File: config.mk
export PLATFORM = ihp-sg13g2
export DESIGN_NAME = nand2_filt_bank
export DESIGN_NICKNAME = d
export VERILOG_FILES = /design/src/rtl/nand2_filt_bank.sv
export SDC_FILE = /design/constraint.sdc
export NUM_CORES = 1
export LEC_CHECK = 0
export BUFFER_PORTS_ARGS = -buffer_cell sg13g2_buf_1
export CELL_PAD_IN_SITES_DETAIL_PLACEMENT = 0
export CELL_PAD_IN_SITES_GLOBAL_PLACEMENT = 1
export CORE_AREA = 20 20 83 86
export CTS_BUF_LIST = sg13g2_buf_8
export CTS_CLUSTER_SIZE = 5
export DETAILED_ROUTE_END_ITERATION = 12
export DIE_AREA = 0 0 103 106
export PLACE_DENSITY = 0.69
export SLEW_MARGIN = 10
export SYNTH_ARGS = -nofsm -noshare
export SYNTH_HDL_FRONTEND = slang
export SYNTH_SLANG_ARGS = --single-unit
File: constraint.sdc
create_clock -name CELCLK -period 1.1 [get_ports CELCLK]
set_input_delay 0 -clock CELCLK [delete_from_list [all_inputs] [get_ports CELCLK]]
set_output_delay 0 -clock CELCLK [all_outputs]
set_load 0.1 [all_outputs]
File: src/rtl/nand2_filt_bank.sv
// ----------------------------------------------------------------------------
// nand2_filt_bank
//
// Purpose:
//   A bank of NCH independent NIN-input NAND (MODE=0) or AND (MODE=1) gates.
//   Each gate output passes through a persistence filter. A channel output
//   changes only after the new raw gate value has been sampled on DEPTH
//   consecutive enabled clock edges. Any shorter glitch is absorbed and its
//   counter falls back to zero. The outputs are registered and glitch-free.
//
// Ports:
//   CELCLK   in   1        clock, rising edge
//   CELRSTN  in   1        asynchronous active-low reset
//   CELV     in   1        supply pin (no logic function)
//   CELG     in   1        ground pin (no logic function)
//   SUB      in   1        substrate pin (no logic function)
//   en       in   1        filter enable; 0 freezes counters and outputs
//   i        in   NCH*NIN  gate inputs; channel c uses i[c*NIN +: NIN]
//   o        out  NCH      filtered, registered gate outputs
//   chg      out  NCH      one-cycle pulse in the cycle o[c] toggles
//   chg_any  out  1        registered OR of the chg terms
// ----------------------------------------------------------------------------
module nand2_filt_bank #(
    parameter int NCH     = 4,
    parameter int NIN     = 2,
    parameter int DEPTH   = 3,
    parameter int MODE    = 0,
    parameter bit RST_VAL = 1'b1
) (
    input  logic               CELCLK,
    input  logic               CELRSTN,
    input  logic               CELV,
    input  logic               CELG,
    input  logic               SUB,
    input  logic               en,
    input  logic [NCH*NIN-1:0] i,
    output logic [NCH-1:0]     o,
    output logic [NCH-1:0]     chg,
    output logic               chg_any
);

    // Counter sized to hold 0..DEPTH. It only ever reaches DEPTH-1, because
    // the output commits on that count instead of incrementing further.
    localparam int            CW      = $clog2(DEPTH + 1);
    localparam logic [CW-1:0] CNT_MAX = CW'(DEPTH - 1);
    localparam logic [CW-1:0] CNT_ONE = CW'(1);

    logic [NCH-1:0]         raw;
    logic [NCH-1:0]         o_q,   o_d;
    logic [NCH-1:0]         chg_q, chg_d;
    logic                   chg_any_q, chg_any_d;
    logic [NCH-1:0][CW-1:0] cnt_q, cnt_d;

    // Power pins exist only for brick compatibility and are deliberately ignored.
    logic unused_pwr;
    assign unused_pwr = CELV ^ CELG ^ SUB;

    // Raw gate value per channel. MODE selects AND or NAND for the whole bank.
    always_comb begin
        raw = '0;
        for (int c = 0; c < NCH; c++) begin
            if (MODE != 0) begin
                raw[c] = &i[c*NIN +: NIN];
            end else begin
                raw[c] = ~&i[c*NIN +: NIN];
            end
        end
    end

    // Persistence filter next state.
    // A match clears the counter. A mismatch either advances the counter or,
    // on its DEPTH-th consecutive enabled sample, commits the new value.
    // With en low, every output and counter holds. chg always falls back to
    // zero so that a pulse never stretches across a frozen cycle.
    always_comb begin
        o_d   = o_q;
        cnt_d = cnt_q;
        chg_d = '0;
        if (en) begin
            for (int c = 0; c < NCH; c++) begin
                if (raw[c] == o_q[c]) begin
                    cnt_d[c] = '0;
                end else if (cnt_q[c] == CNT_MAX) begin
                    o_d[c]   = raw[c];
                    cnt_d[c] = '0;
                    chg_d[c] = 1'b1;
                end else begin
                    cnt_d[c] = cnt_q[c] + CNT_ONE;
                end
            end
        end
        chg_any_d = |chg_d;
    end

    // State registers.
    // Reset discards all partial counts and returns the outputs to RST_VAL at once.
    always_ff @(posedge CELCLK or negedge CELRSTN) begin
        if (!CELRSTN) begin
            o_q       <= {NCH{RST_VAL}};
            cnt_q     <= '0;
            chg_q     <= '0;
            chg_any_q <= 1'b0;
        end else begin
            o_q       <= o_d;
            cnt_q     <= cnt_d;
            chg_q     <= chg_d;
            chg_any_q <= chg_any_d;
        end
    end

    assign o       = o_q;
    assign chg     = chg_q;
    assign chg_any = chg_any_q;

endmodule

==> out/results.txt, run 1 <==
total net switching power -> 490 uW
Sw Ratio -> 25.1%
# Post-CTS Setup Buffers -> 0
crit path buf inv count -> 1
Place WS -> 0.272 ns
post-synthesis compound-gate area fraction -> 6.34%
XOR/XNOR Fraction of Synth Area -> 4.32%
maximum fanout along the worst path -> 3
WL/cell -> 21.4 um
First-pass DRT Iterations -> 4
Initial Utilization -> 35.6%
first-pass GRT wire length -> 3530 um
Final ANT Viol Nets -> 0
r2r endpoint -> o[2]
post-layout min period -> 0.832 ns
CTS buffer count -> 5
CP Depth -> 4
Peak VDD IR -> 7.60 mV
CP required -> 1.12 ns
CTS tree -> built
post-synth top area cell -> dfrbpq_1
Setup TNS -> 0 ns
Placer Congestion -> 0.516
fillers -> 237
crit path capture -> o[2]
area of the die -> 0.0109 mm2
pwr dens -> 1200 mW/mm2
CTS sink count -> 17
slew margin rel. -> 82.6%
clock share of power -> 26.2%
I/O pin count -> 23
top post-synthesis cells by count -> dfrbpq_1 (17), nand2_1 (11), o21ai_1 (8)
DIE WIDTH -> 103 um
status -> completed
CP arrival -> 0.85 ns
R2R depth -> 4
IO buf count -> 19
Synth top area share -> 61.9%
CTS Hold Bufs -> 0
Clock Tree Root -> buf_8
combinational power share -> 19.9%
Tcrit/Tclk final -> 75.6%
routed wl Metal4 -> 0 um
clock latency on the worst-skew pair -> 0.14 ns
wire length on Metal3 -> 1050 um
Final WS setup -> 0.268 ns
fin util -> 43.1%
Total Routed Length -> 2080 um
post-synth cell types -> 17
crit path capture type -> flop
Mapped Cells -> 67
multiplexer share of the synthesized area -> 4.05%
iteration-0 DRC count of the detailed router -> 18
GRT Util Overall -> 3.12%
share of cells above drive strength 1 -> 12.4%
# H-tree levels -> 2
Max-Cap Viols -> 0
synthesis-to-finish area growth -> 20.9%
Hold Fails Final Rpt -> 0
Clock Tree Buf Depth -> 2
Vias -> 526
wire length on Metal2 -> 1030 um
CP max-delay cell -> and4_2
Pins Over Slew Limit -> 0
worst clock skew -> 0.00189 ns
Leak -> 0.141 uW
Die Span Y -> 106 um
post-DP HPWL -> 1690 um
Synth Flop Type -> dfrbpq_1
max-fanout violation count -> 0
Worst-path clk slew -> 0.02 ns
flop-to-flop setup slack -> 0.27 ns
most common cell in the netlist -> dfrbpq_1
initial antenna violation count -> 0
critical path launch point type -> flop
Post-CTS Resized -> 0
delay-heaviest family, CP -> simple AND/OR/NAND/NOR gates
largest family of logic cells by synthesized area -> simple AND/OR/NAND/NOR gates
crit path kind -> flop to flop
Ant. Diodes -> 0
Worst Setup SP -> o[2]
sequential share of power -> 53.9%
worst path cell trace -> inv_2, xnor2_1, and4_2, mux2_1
RR Startpoint -> o[2]
Area contributors post-synth -> dfrbpq_1 (62%), nand2_1 (5.9%), o21ai_1 (5.4%)
worst min-delay path class -> input port to asynchronous set/reset pin
core area -> 0.00377 mm2
Int Power -> 1460 uW
simple-gate share of the synthesized area -> 18.8%
Netlist Area Pre-Place -> 0.00134 mm2
syn nets -> 81
Slew @ Worst Pin -> 0.435 ns
setup violators final -> 0
# nets final -> 110
Well Taps -> 0
largest net degree at the start of global routing -> 9
sequential share of the synthesized area -> 61.9%
register bit total from synthesis -> 17
gr ovfl total -> 0
slowest stage delay, CP -> 0.22 ns
RSZ-0062 raised after global routing -> false
Post-Syn Area per Cell -> 20.1 um2
Max Fclk -> 1.20 GHz
FP Rows -> 16
drt drc -> 0
vias in the first global route -> 603
yosys warns -> 1
Via density -> 5.42
[logic make-up after synthesis]
logic type / count (synthesis)
flip-flops: 17
AO/OA/AOI/OAI: 9
buffers and inverters: 8
AND/OR/NAND/NOR: 26
XOR/XNOR: 4
multiplexers: 3
[layer usage]
layer	track usage, %	share of wire [%]
Metal4	0	0
Metal2	7.17	50
Metal3	5.53	50
Metal5	0	0
[placed cells by master (no fill, tap or decap), types with 2 or more instances in the layout]
cell type and instances:
o21ai_1 8, nand2_1 11, buf_1 23, inv_2 2
buf_8 5, xnor2_1 4, and2_2 2, nor2_1 2
nand3b_1 4, dfrbpq_1 17, inv_1 8, and4_2 2
mux2_1 3
[stage by stage]
stage | total power [uW] | hold WS, ns | cell area, um2 | instances
floorplan | 1380 | 0.0970 | 1350 | 67
global placement | 1450 | 0.192 | 1490 | 89
detailed placement | 1450 | 0.190 | 1490 | 89
CTS | 1970 | 0.0456 | 1630 | 97
global route | 2030 | 0.0516 | 1630 | 97
finish | 1950 | 0.0502 | 1630 | 97
[registers in the layout, indices dropped and copies added (netlist names)]
signal / count
chg: 4
o: 4
chg_any: 1
cnt_q: 8
[how the worst min path moves through the flow]
stage / slack (ns) / depth (start not counted) / startpoint / to
floorplan: 0.1 / 0 / CELRSTN / chg[0]
global placement: 0.19 / 1 / CELRSTN / o[0]
detailed placement: 0.19 / 1 / CELRSTN / o[0]
CTS: 0.05 / 1 / CELRSTN / o[0]
global route: 0.05 / 1 / CELRSTN / o[0]
finish: 0.05 / 1 / CELRSTN / o[0]
[power by group through the flow]
stage	Clock, uW	Combinational [uW]	Sequential [uW]
2_1_floorplan	0	299	1080
3_3_place_gp	0	389	1060
3_5_place_dp	0	392	1060
4_1_cts	521	395	1050
5_1_grt	546	425	1060
6_report	512	390	1050
[layout make-up]
cell class / count / area, um2 / share of cell area (%)
Sequential cell: 17 / 833 / 51.2
Multi-Input combinational cell: 42 / 450 / 27.7
Timing Repair Buffer: 23 / 167 / 10.3
Clock buffer: 5 / 118 / 7.25
Inverter: 7 / 41.7 / 2.57
Clock inverter: 3 / 16.3 / 1.00
Note: power is estimated with default switching activity, not from simulation.
==> run 2: changes to the inputs <==
- ABC_AREA: not set -> 1
- PLACE_DENSITY: 0.69 -> 0.74
- clock period: 1.1 -> 0.9 ns (I/O delays scaled with it)
==> run 2 against run 1 <==
Non-clock buffer count decreased by 1; register-to-register slack got worse by 0.11 ns; synthesized cell count increased by 37%; design area increased by 7.1%; critical path depth unchanged; critical endpoint unchanged.
==> out/results.txt, run 2 <==
status -> completed
r2r endpoint -> o[2]
# nets final -> 134
worst min-delay path class -> input port to flop
Synth Flop Type -> dfrbpq_1
fillers -> 237
worst hold path cell count -> 3
Leak -> 0.135 uW
Max Fclk -> 1.35 GHz
Vias -> 625
Worst Hold End -> o[1]
GRT Util Overall -> 3.40%
CP arrival -> 0.76 ns
CTS sink count -> 17
post-synth cell types -> 14
wire length on Metal2 -> 1350 um
post-DP HPWL -> 1880 um
most frequent cells in the layout -> nand2_1 (24), inv_1 (20), dfrbpq_1 (17)
# H-tree levels -> 2
PnR Total Power -> 2720 uW
Setup TNS -> 0 ns
Peak VDD IR -> 6.76 mV
Clock Tree Buf Depth -> 2
synthesis-to-finish area growth -> 19.8%
Int Power -> 1900 uW
Pins Over Slew Limit -> 0
wire length on Metal3 -> 923 um
sequential share of power -> 51.4%
First-pass DRT Iterations -> 4
Worst-path clk slew -> 0.03 ns
Tcrit/Tclk final -> 82.3%
first-pass GRT wire length -> 3900 um
register bit total from synthesis -> 17
Worst Setup SP -> o[2]
routed wl Metal4 -> 21 um
total net switching power -> 815 uW
# Post-CTS Setup Buffers -> 0
Post-CTS Resized -> 0
DIE WIDTH -> 103 um
CTS tree -> built
RR Startpoint -> o[2]
Initial Utilization -> 38.5%
Slew @ Worst Pin -> 0.229 ns
FP Rows -> 16
slew margin rel. -> 90.9%
vias in the first global route -> 671
R2R depth -> 4
setup violators final -> 0
I/O pin count -> 23
combinational power share -> 25.6%
crit path kind -> flop to flop
core area -> 0.00377 mm2
drt drc -> 0
Place WS -> 0.126 ns
RSZ-0062 raised after global routing -> false
worst hold start -> i[2]
post-synth top area cell -> dfrbpq_1
Clock Tree Root -> buf_8
share of cells above drive strength 1 -> 18.2%
largest net degree at the start of global routing -> 9
Well Taps -> 0
clock share of power -> 23.0%
max-fanout violation count -> 0
CP required -> 0.92 ns
Synth top area share -> 57.3%
IO buf count -> 19
crit path capture type -> flop
Post-Syn Area per Cell -> 15.8 um2
clock latency on the worst-skew pair -> 0.14 ns
Sw Ratio -> 30.0%
most common cell in the netlist -> nand2_1
max FFs per register -> 8
yosys warns -> 1
sequential share of the synthesized area -> 57.3%
WL/cell -> 18.9 um
Mapped Cells -> 92
area of the die -> 0.0109 mm2
worst clock skew -> 0.00131 ns
Via density -> 5.17
Final ANT Viol Nets -> 0
pwr dens -> 1560 mW/mm2
critical path launch point type -> flop
Total Routed Length -> 2290 um
CTS Hold Bufs -> 0
final hold slack -> 0.0443 ns
syn nets -> 106
Hold Fails Final Rpt -> 0
Max-Cap Viols -> 0
Ant. Diodes -> 0
Placer Congestion -> 0.496
Area contributors post-synth -> dfrbpq_1 (57%), nand2_1 (12%), inv_1 (6.7%)
most common cell after layout, fill and taps aside -> nand2_1
Die Span Y -> 106 um
post-layout min period -> 0.741 ns
CTS buffer count -> 5
initial antenna violation count -> 0
top post-synthesis cells by count -> nand2_1 (24), inv_1 (18), dfrbpq_1 (17)
Top Metal Used -> Metal4
gr ovfl total -> 0
flop-to-flop setup slack -> 0.16 ns
maximum fanout along the worst path -> 3
Netlist Area Pre-Place -> 0.00145 mm2
iteration-0 DRC count of the detailed router -> 23
Final WS setup -> 0.159 ns
Largest Register -> cnt_q
## run 2: cell count changes after synthesis, sizes merged, moves of 3 or more
cell    previous run  this run
nand4              0         6
inv                7        19
o21ai              8         5
nand3              0         8
nand3b             4         0
nand2             11        27
mux2               3         0
## run 2: cell families after synthesis
kind of cell / after synthesis / synth area share [%]
XOR/XNOR: 3 / 3.00
buffers and inverters: 20 / 8.86
flip-flops: 17 / 57.3
AO/OA/AOI/OAI: 6 / 3.75
AND/OR/NAND/NOR: 46 / 27.1
## run 2: routing by layer
metal | vias to the layer above | global-route usage (%)
Metal1 | 360 | -
Metal5 | - | 0
Metal2 | 259 | 9.10
Metal4 | 0 | 0
Metal3 | 6 | 5.10
## run 2: how the worst max path moves through the flow
stage / depth (start not counted) / slack (ns) / endpoint
after floorplan: 3 / 0.05 / o[2]
after global placement: 7 / 0.15 / o[3]
after detailed placement: 7 / 0.13 / o[3]
after CTS: 4 / 0.13 / o[2]
after global routing: 4 / 0.06 / o[2]
final: 4 / 0.16 / o[2]
## run 2: critical path: stages, from the launching register on
cell,delay [ns]
dfrbpq_1,0.20
xnor2_1,0.14
nand3_1,0.17
nand2_1,0.06
nand2_1,0.05
## run 2: cell type report
cell class / instances / area (um2) / area share, %
Inverter: 19 / 107 / 6.15
Clock inverter: 3 / 16.3 / 0.938
Multi-Input combinational cell: 55 / 492 / 28.2
Clock buffer: 5 / 118 / 6.77
Timing Repair Buffer: 22 / 176 / 10.1
Sequential cell: 17 / 833 / 47.8
## run 2: per-stage QoR
stage	cells	area [um2]	util (%)
final	121	1740	46.2
after global routing	121	1740	46.2
after CTS	121	1740	46.2
after detailed placement	113	1610	42.6
after floorplan	92	1460	-
after global placement	113	1610	42.6
## run 2: power groups by stage
stage	clock network, uW	logic (uW)	registers [uW]
final	625	696	1400
after global routing	666	762	1420
after CTS	637	707	1400
after detailed placement	0	706	1400
after global placement	0	693	1400
after floorplan	0	498	1450
==> run 3: changes to the inputs <==
- clock period: 0.9 -> 0.8 ns (I/O delays scaled with it)
==> run 3 against run 2 <==
Fmax grew 4.2%; global-route usage grew 0.16 points; utilization increased by 1.1 points; first-iteration DRC count up 17%; combinational power rose by 17%; worst setup slack got worse by 0.070 ns; largest power group unchanged; sequential share of layout area fell by 1.1 points; sequential cell count unchanged; clock skew about the same; clock power increased by 12%; non-clock buffer count is 2 higher; final cell count increased by 1.7%.
==> out/results.txt, run 3 (synthesis results as in run 2) <==
status -> completed
vias in the first global route -> 657
initial antenna violation count -> 0
Leak -> 0.132 uW
CTS tree -> built
CTS buffer count -> 5
CP required -> 0.82 ns
wire length on Metal2 -> 1360 um
CP dominant cell by count -> nand2_1
Vias -> 621
Initial Utilization -> 38.5%
total net switching power -> 920 uW
clock share of power -> 22.7%
Final ANT Viol Nets -> 0
RR Startpoint -> o[2]
Max Fclk -> 1.41 GHz
crit path kind -> flop to flop
Sw Ratio -> 29.8%
worst path cell trace -> xnor2_1, nand3_1, nand2_1, nand2_1
pwr dens -> 1730 mW/mm2
gr ovfl total -> 0
Well Taps -> 0
core area -> 0.00377 mm2
Layout Cells excl Fill -> 123
largest net degree at the start of global routing -> 9
Tcrit/Tclk final -> 88.9%
# Post-CTS Setup Buffers -> 0
Clock Tree Root -> buf_8
max FFs per register -> 8
sequential share of power -> 50.9%
wire length on Metal3 -> 940 um
CTS Hold Bufs -> 0
Pins Over Slew Limit -> 0
synthesis-to-finish area growth -> 22.6%
Largest Register -> cnt_q
fillers -> 235
Clock Tree Buf Depth -> 2
slowest stage delay, CP -> 0.21 ns
slew margin rel. -> 90.7%
worst min-delay path class -> input port to asynchronous set/reset pin
Slew @ Worst Pin -> 0.234 ns
CP arrival -> 0.73 ns
post-DP HPWL -> 1890 um
worst clock skew -> 0.00142 ns
Hold Fails Final Rpt -> 0
post-layout min period -> 0.711 ns
Worst Setup SP -> o[2]
max-fanout violation count -> 0
RSZ-0062 raised after global routing -> false
area of the die -> 0.0109 mm2
routed wl Metal4 -> 29 um
# nets final -> 136
Placer Congestion -> 0.506
Worst-path clk slew -> 0.03 ns
DIE WIDTH -> 103 um
cell count after placement -> 115
first-pass GRT wire length -> 3990 um
most common cell after layout, fill and taps aside -> nand2_1
Peak VDD IR -> 17.1 mV
iteration-0 DRC count of the detailed router -> 27
FP Rows -> 16
Total Routed Length -> 2330 um
critical path launch point type -> flop
# H-tree levels -> 2
GRT Util Overall -> 3.56%
Via density -> 5.05
drt drc -> 0
CP max-delay cell -> dfrbpq_1
crit path capture type -> flop
setup violators final -> 0
WL/cell -> 19.0 um
Post-CTS Resized -> 0
final hold slack -> 0.0470 ns
most frequent cells in the layout -> nand2_1 (24), inv_1 (18), dfrbpq_1 (17)
CTS sink count -> 17
clock latency on the worst-skew pair -> 0.14 ns
Int Power -> 2170 uW
share of cells above drive strength 1 -> 20.3%
IO buf count -> 19
combinational power share -> 26.4%
Die Span Y -> 106 um
maximum fanout along the worst path -> 3
Ant. Diodes -> 0
I/O pin count -> 23
First-pass DRT Iterations -> 4
Max-Cap Viols -> 0
## run 3: cell types whose count changed in the layout (fill, tap and decap cells not counted)
cell,before,now
buf_4,0,1
buf_8,5,6
buf_1,13,14
buf_2,9,8
inv_2,2,4
inv_1,20,18
## run 3: worst paths after layout
check / to / slack, ns / cells after the start
worst min register to register: cnt_q[1] / 0.29 / 2
worst min-delay path: cnt_q[4] / 0.05 / 1
worst max-delay path: o[2] / 0.09 / 4
worst max register to register: o[2] / 0.09 / 4
max in group asynchronous: chg[1] / 0.45 / 2
min in group CELCLK: o[1] / 0.05 / 3
## run 3: layer usage
layer   share of wire (%)  vias up  track usage (%)
Metal1                  -      362                -
Metal2                 58      253             9.47
Metal3                 40        6             5.40
Metal4                1.2        0                0
Metal5                  0        -                0
## run 3: critical path: cells and delay by family, from the launching register on
kind                      cells  cell delay [ns]
xor gates and xnor gates      1             0.12
DFF                           1             0.21
and+or+nand+nor               3             0.27
## run 3: layout make-up
| class | instances | area (um2) | area share [%] |
|---|---|---|---|
| inverters | 19 | 111 | 6.21 |
| flip-flops and latches | 17 | 833 | 46.7 |
| clock buffers | 5 | 118 | 6.62 |
| repair buffers | 24 | 212 | 11.9 |
| clock inverters | 3 | 16.3 | 0.916 |
| multi-input cells | 55 | 492 | 27.6 |
## run 3: metrics by stage
step | setup WS [ns] | setup TNS [ns] | utilization, % | instance area, um2 | power (uW)
6_report | 0.0892 | 0 | 47.2 | 1780 | 3090
5_1_grt | 0.00303 | 0 | 47.2 | 1780 | 3250
4_1_cts | 0.0795 | 0 | 47.2 | 1780 | 3120
3_5_place_dp | 0.0868 | 0 | 43.7 | 1650 | 2410
3_3_place_gp | 0.0965 | 0 | 43.7 | 1650 | 2390
2_1_floorplan | -0.0149 | -0.0149 | - | 1460 | 2200
## run 3: power groups by stage
stage | sequential, uW | combinational [uW] | clock [uW]
after floorplan | 1640 | 563 | 0
after global placement | 1580 | 811 | 0
after detailed placement | 1580 | 825 | 0
after CTS | 1580 | 825 | 721
after global routing | 1590 | 892 | 761
final | 1570 | 814 | 700
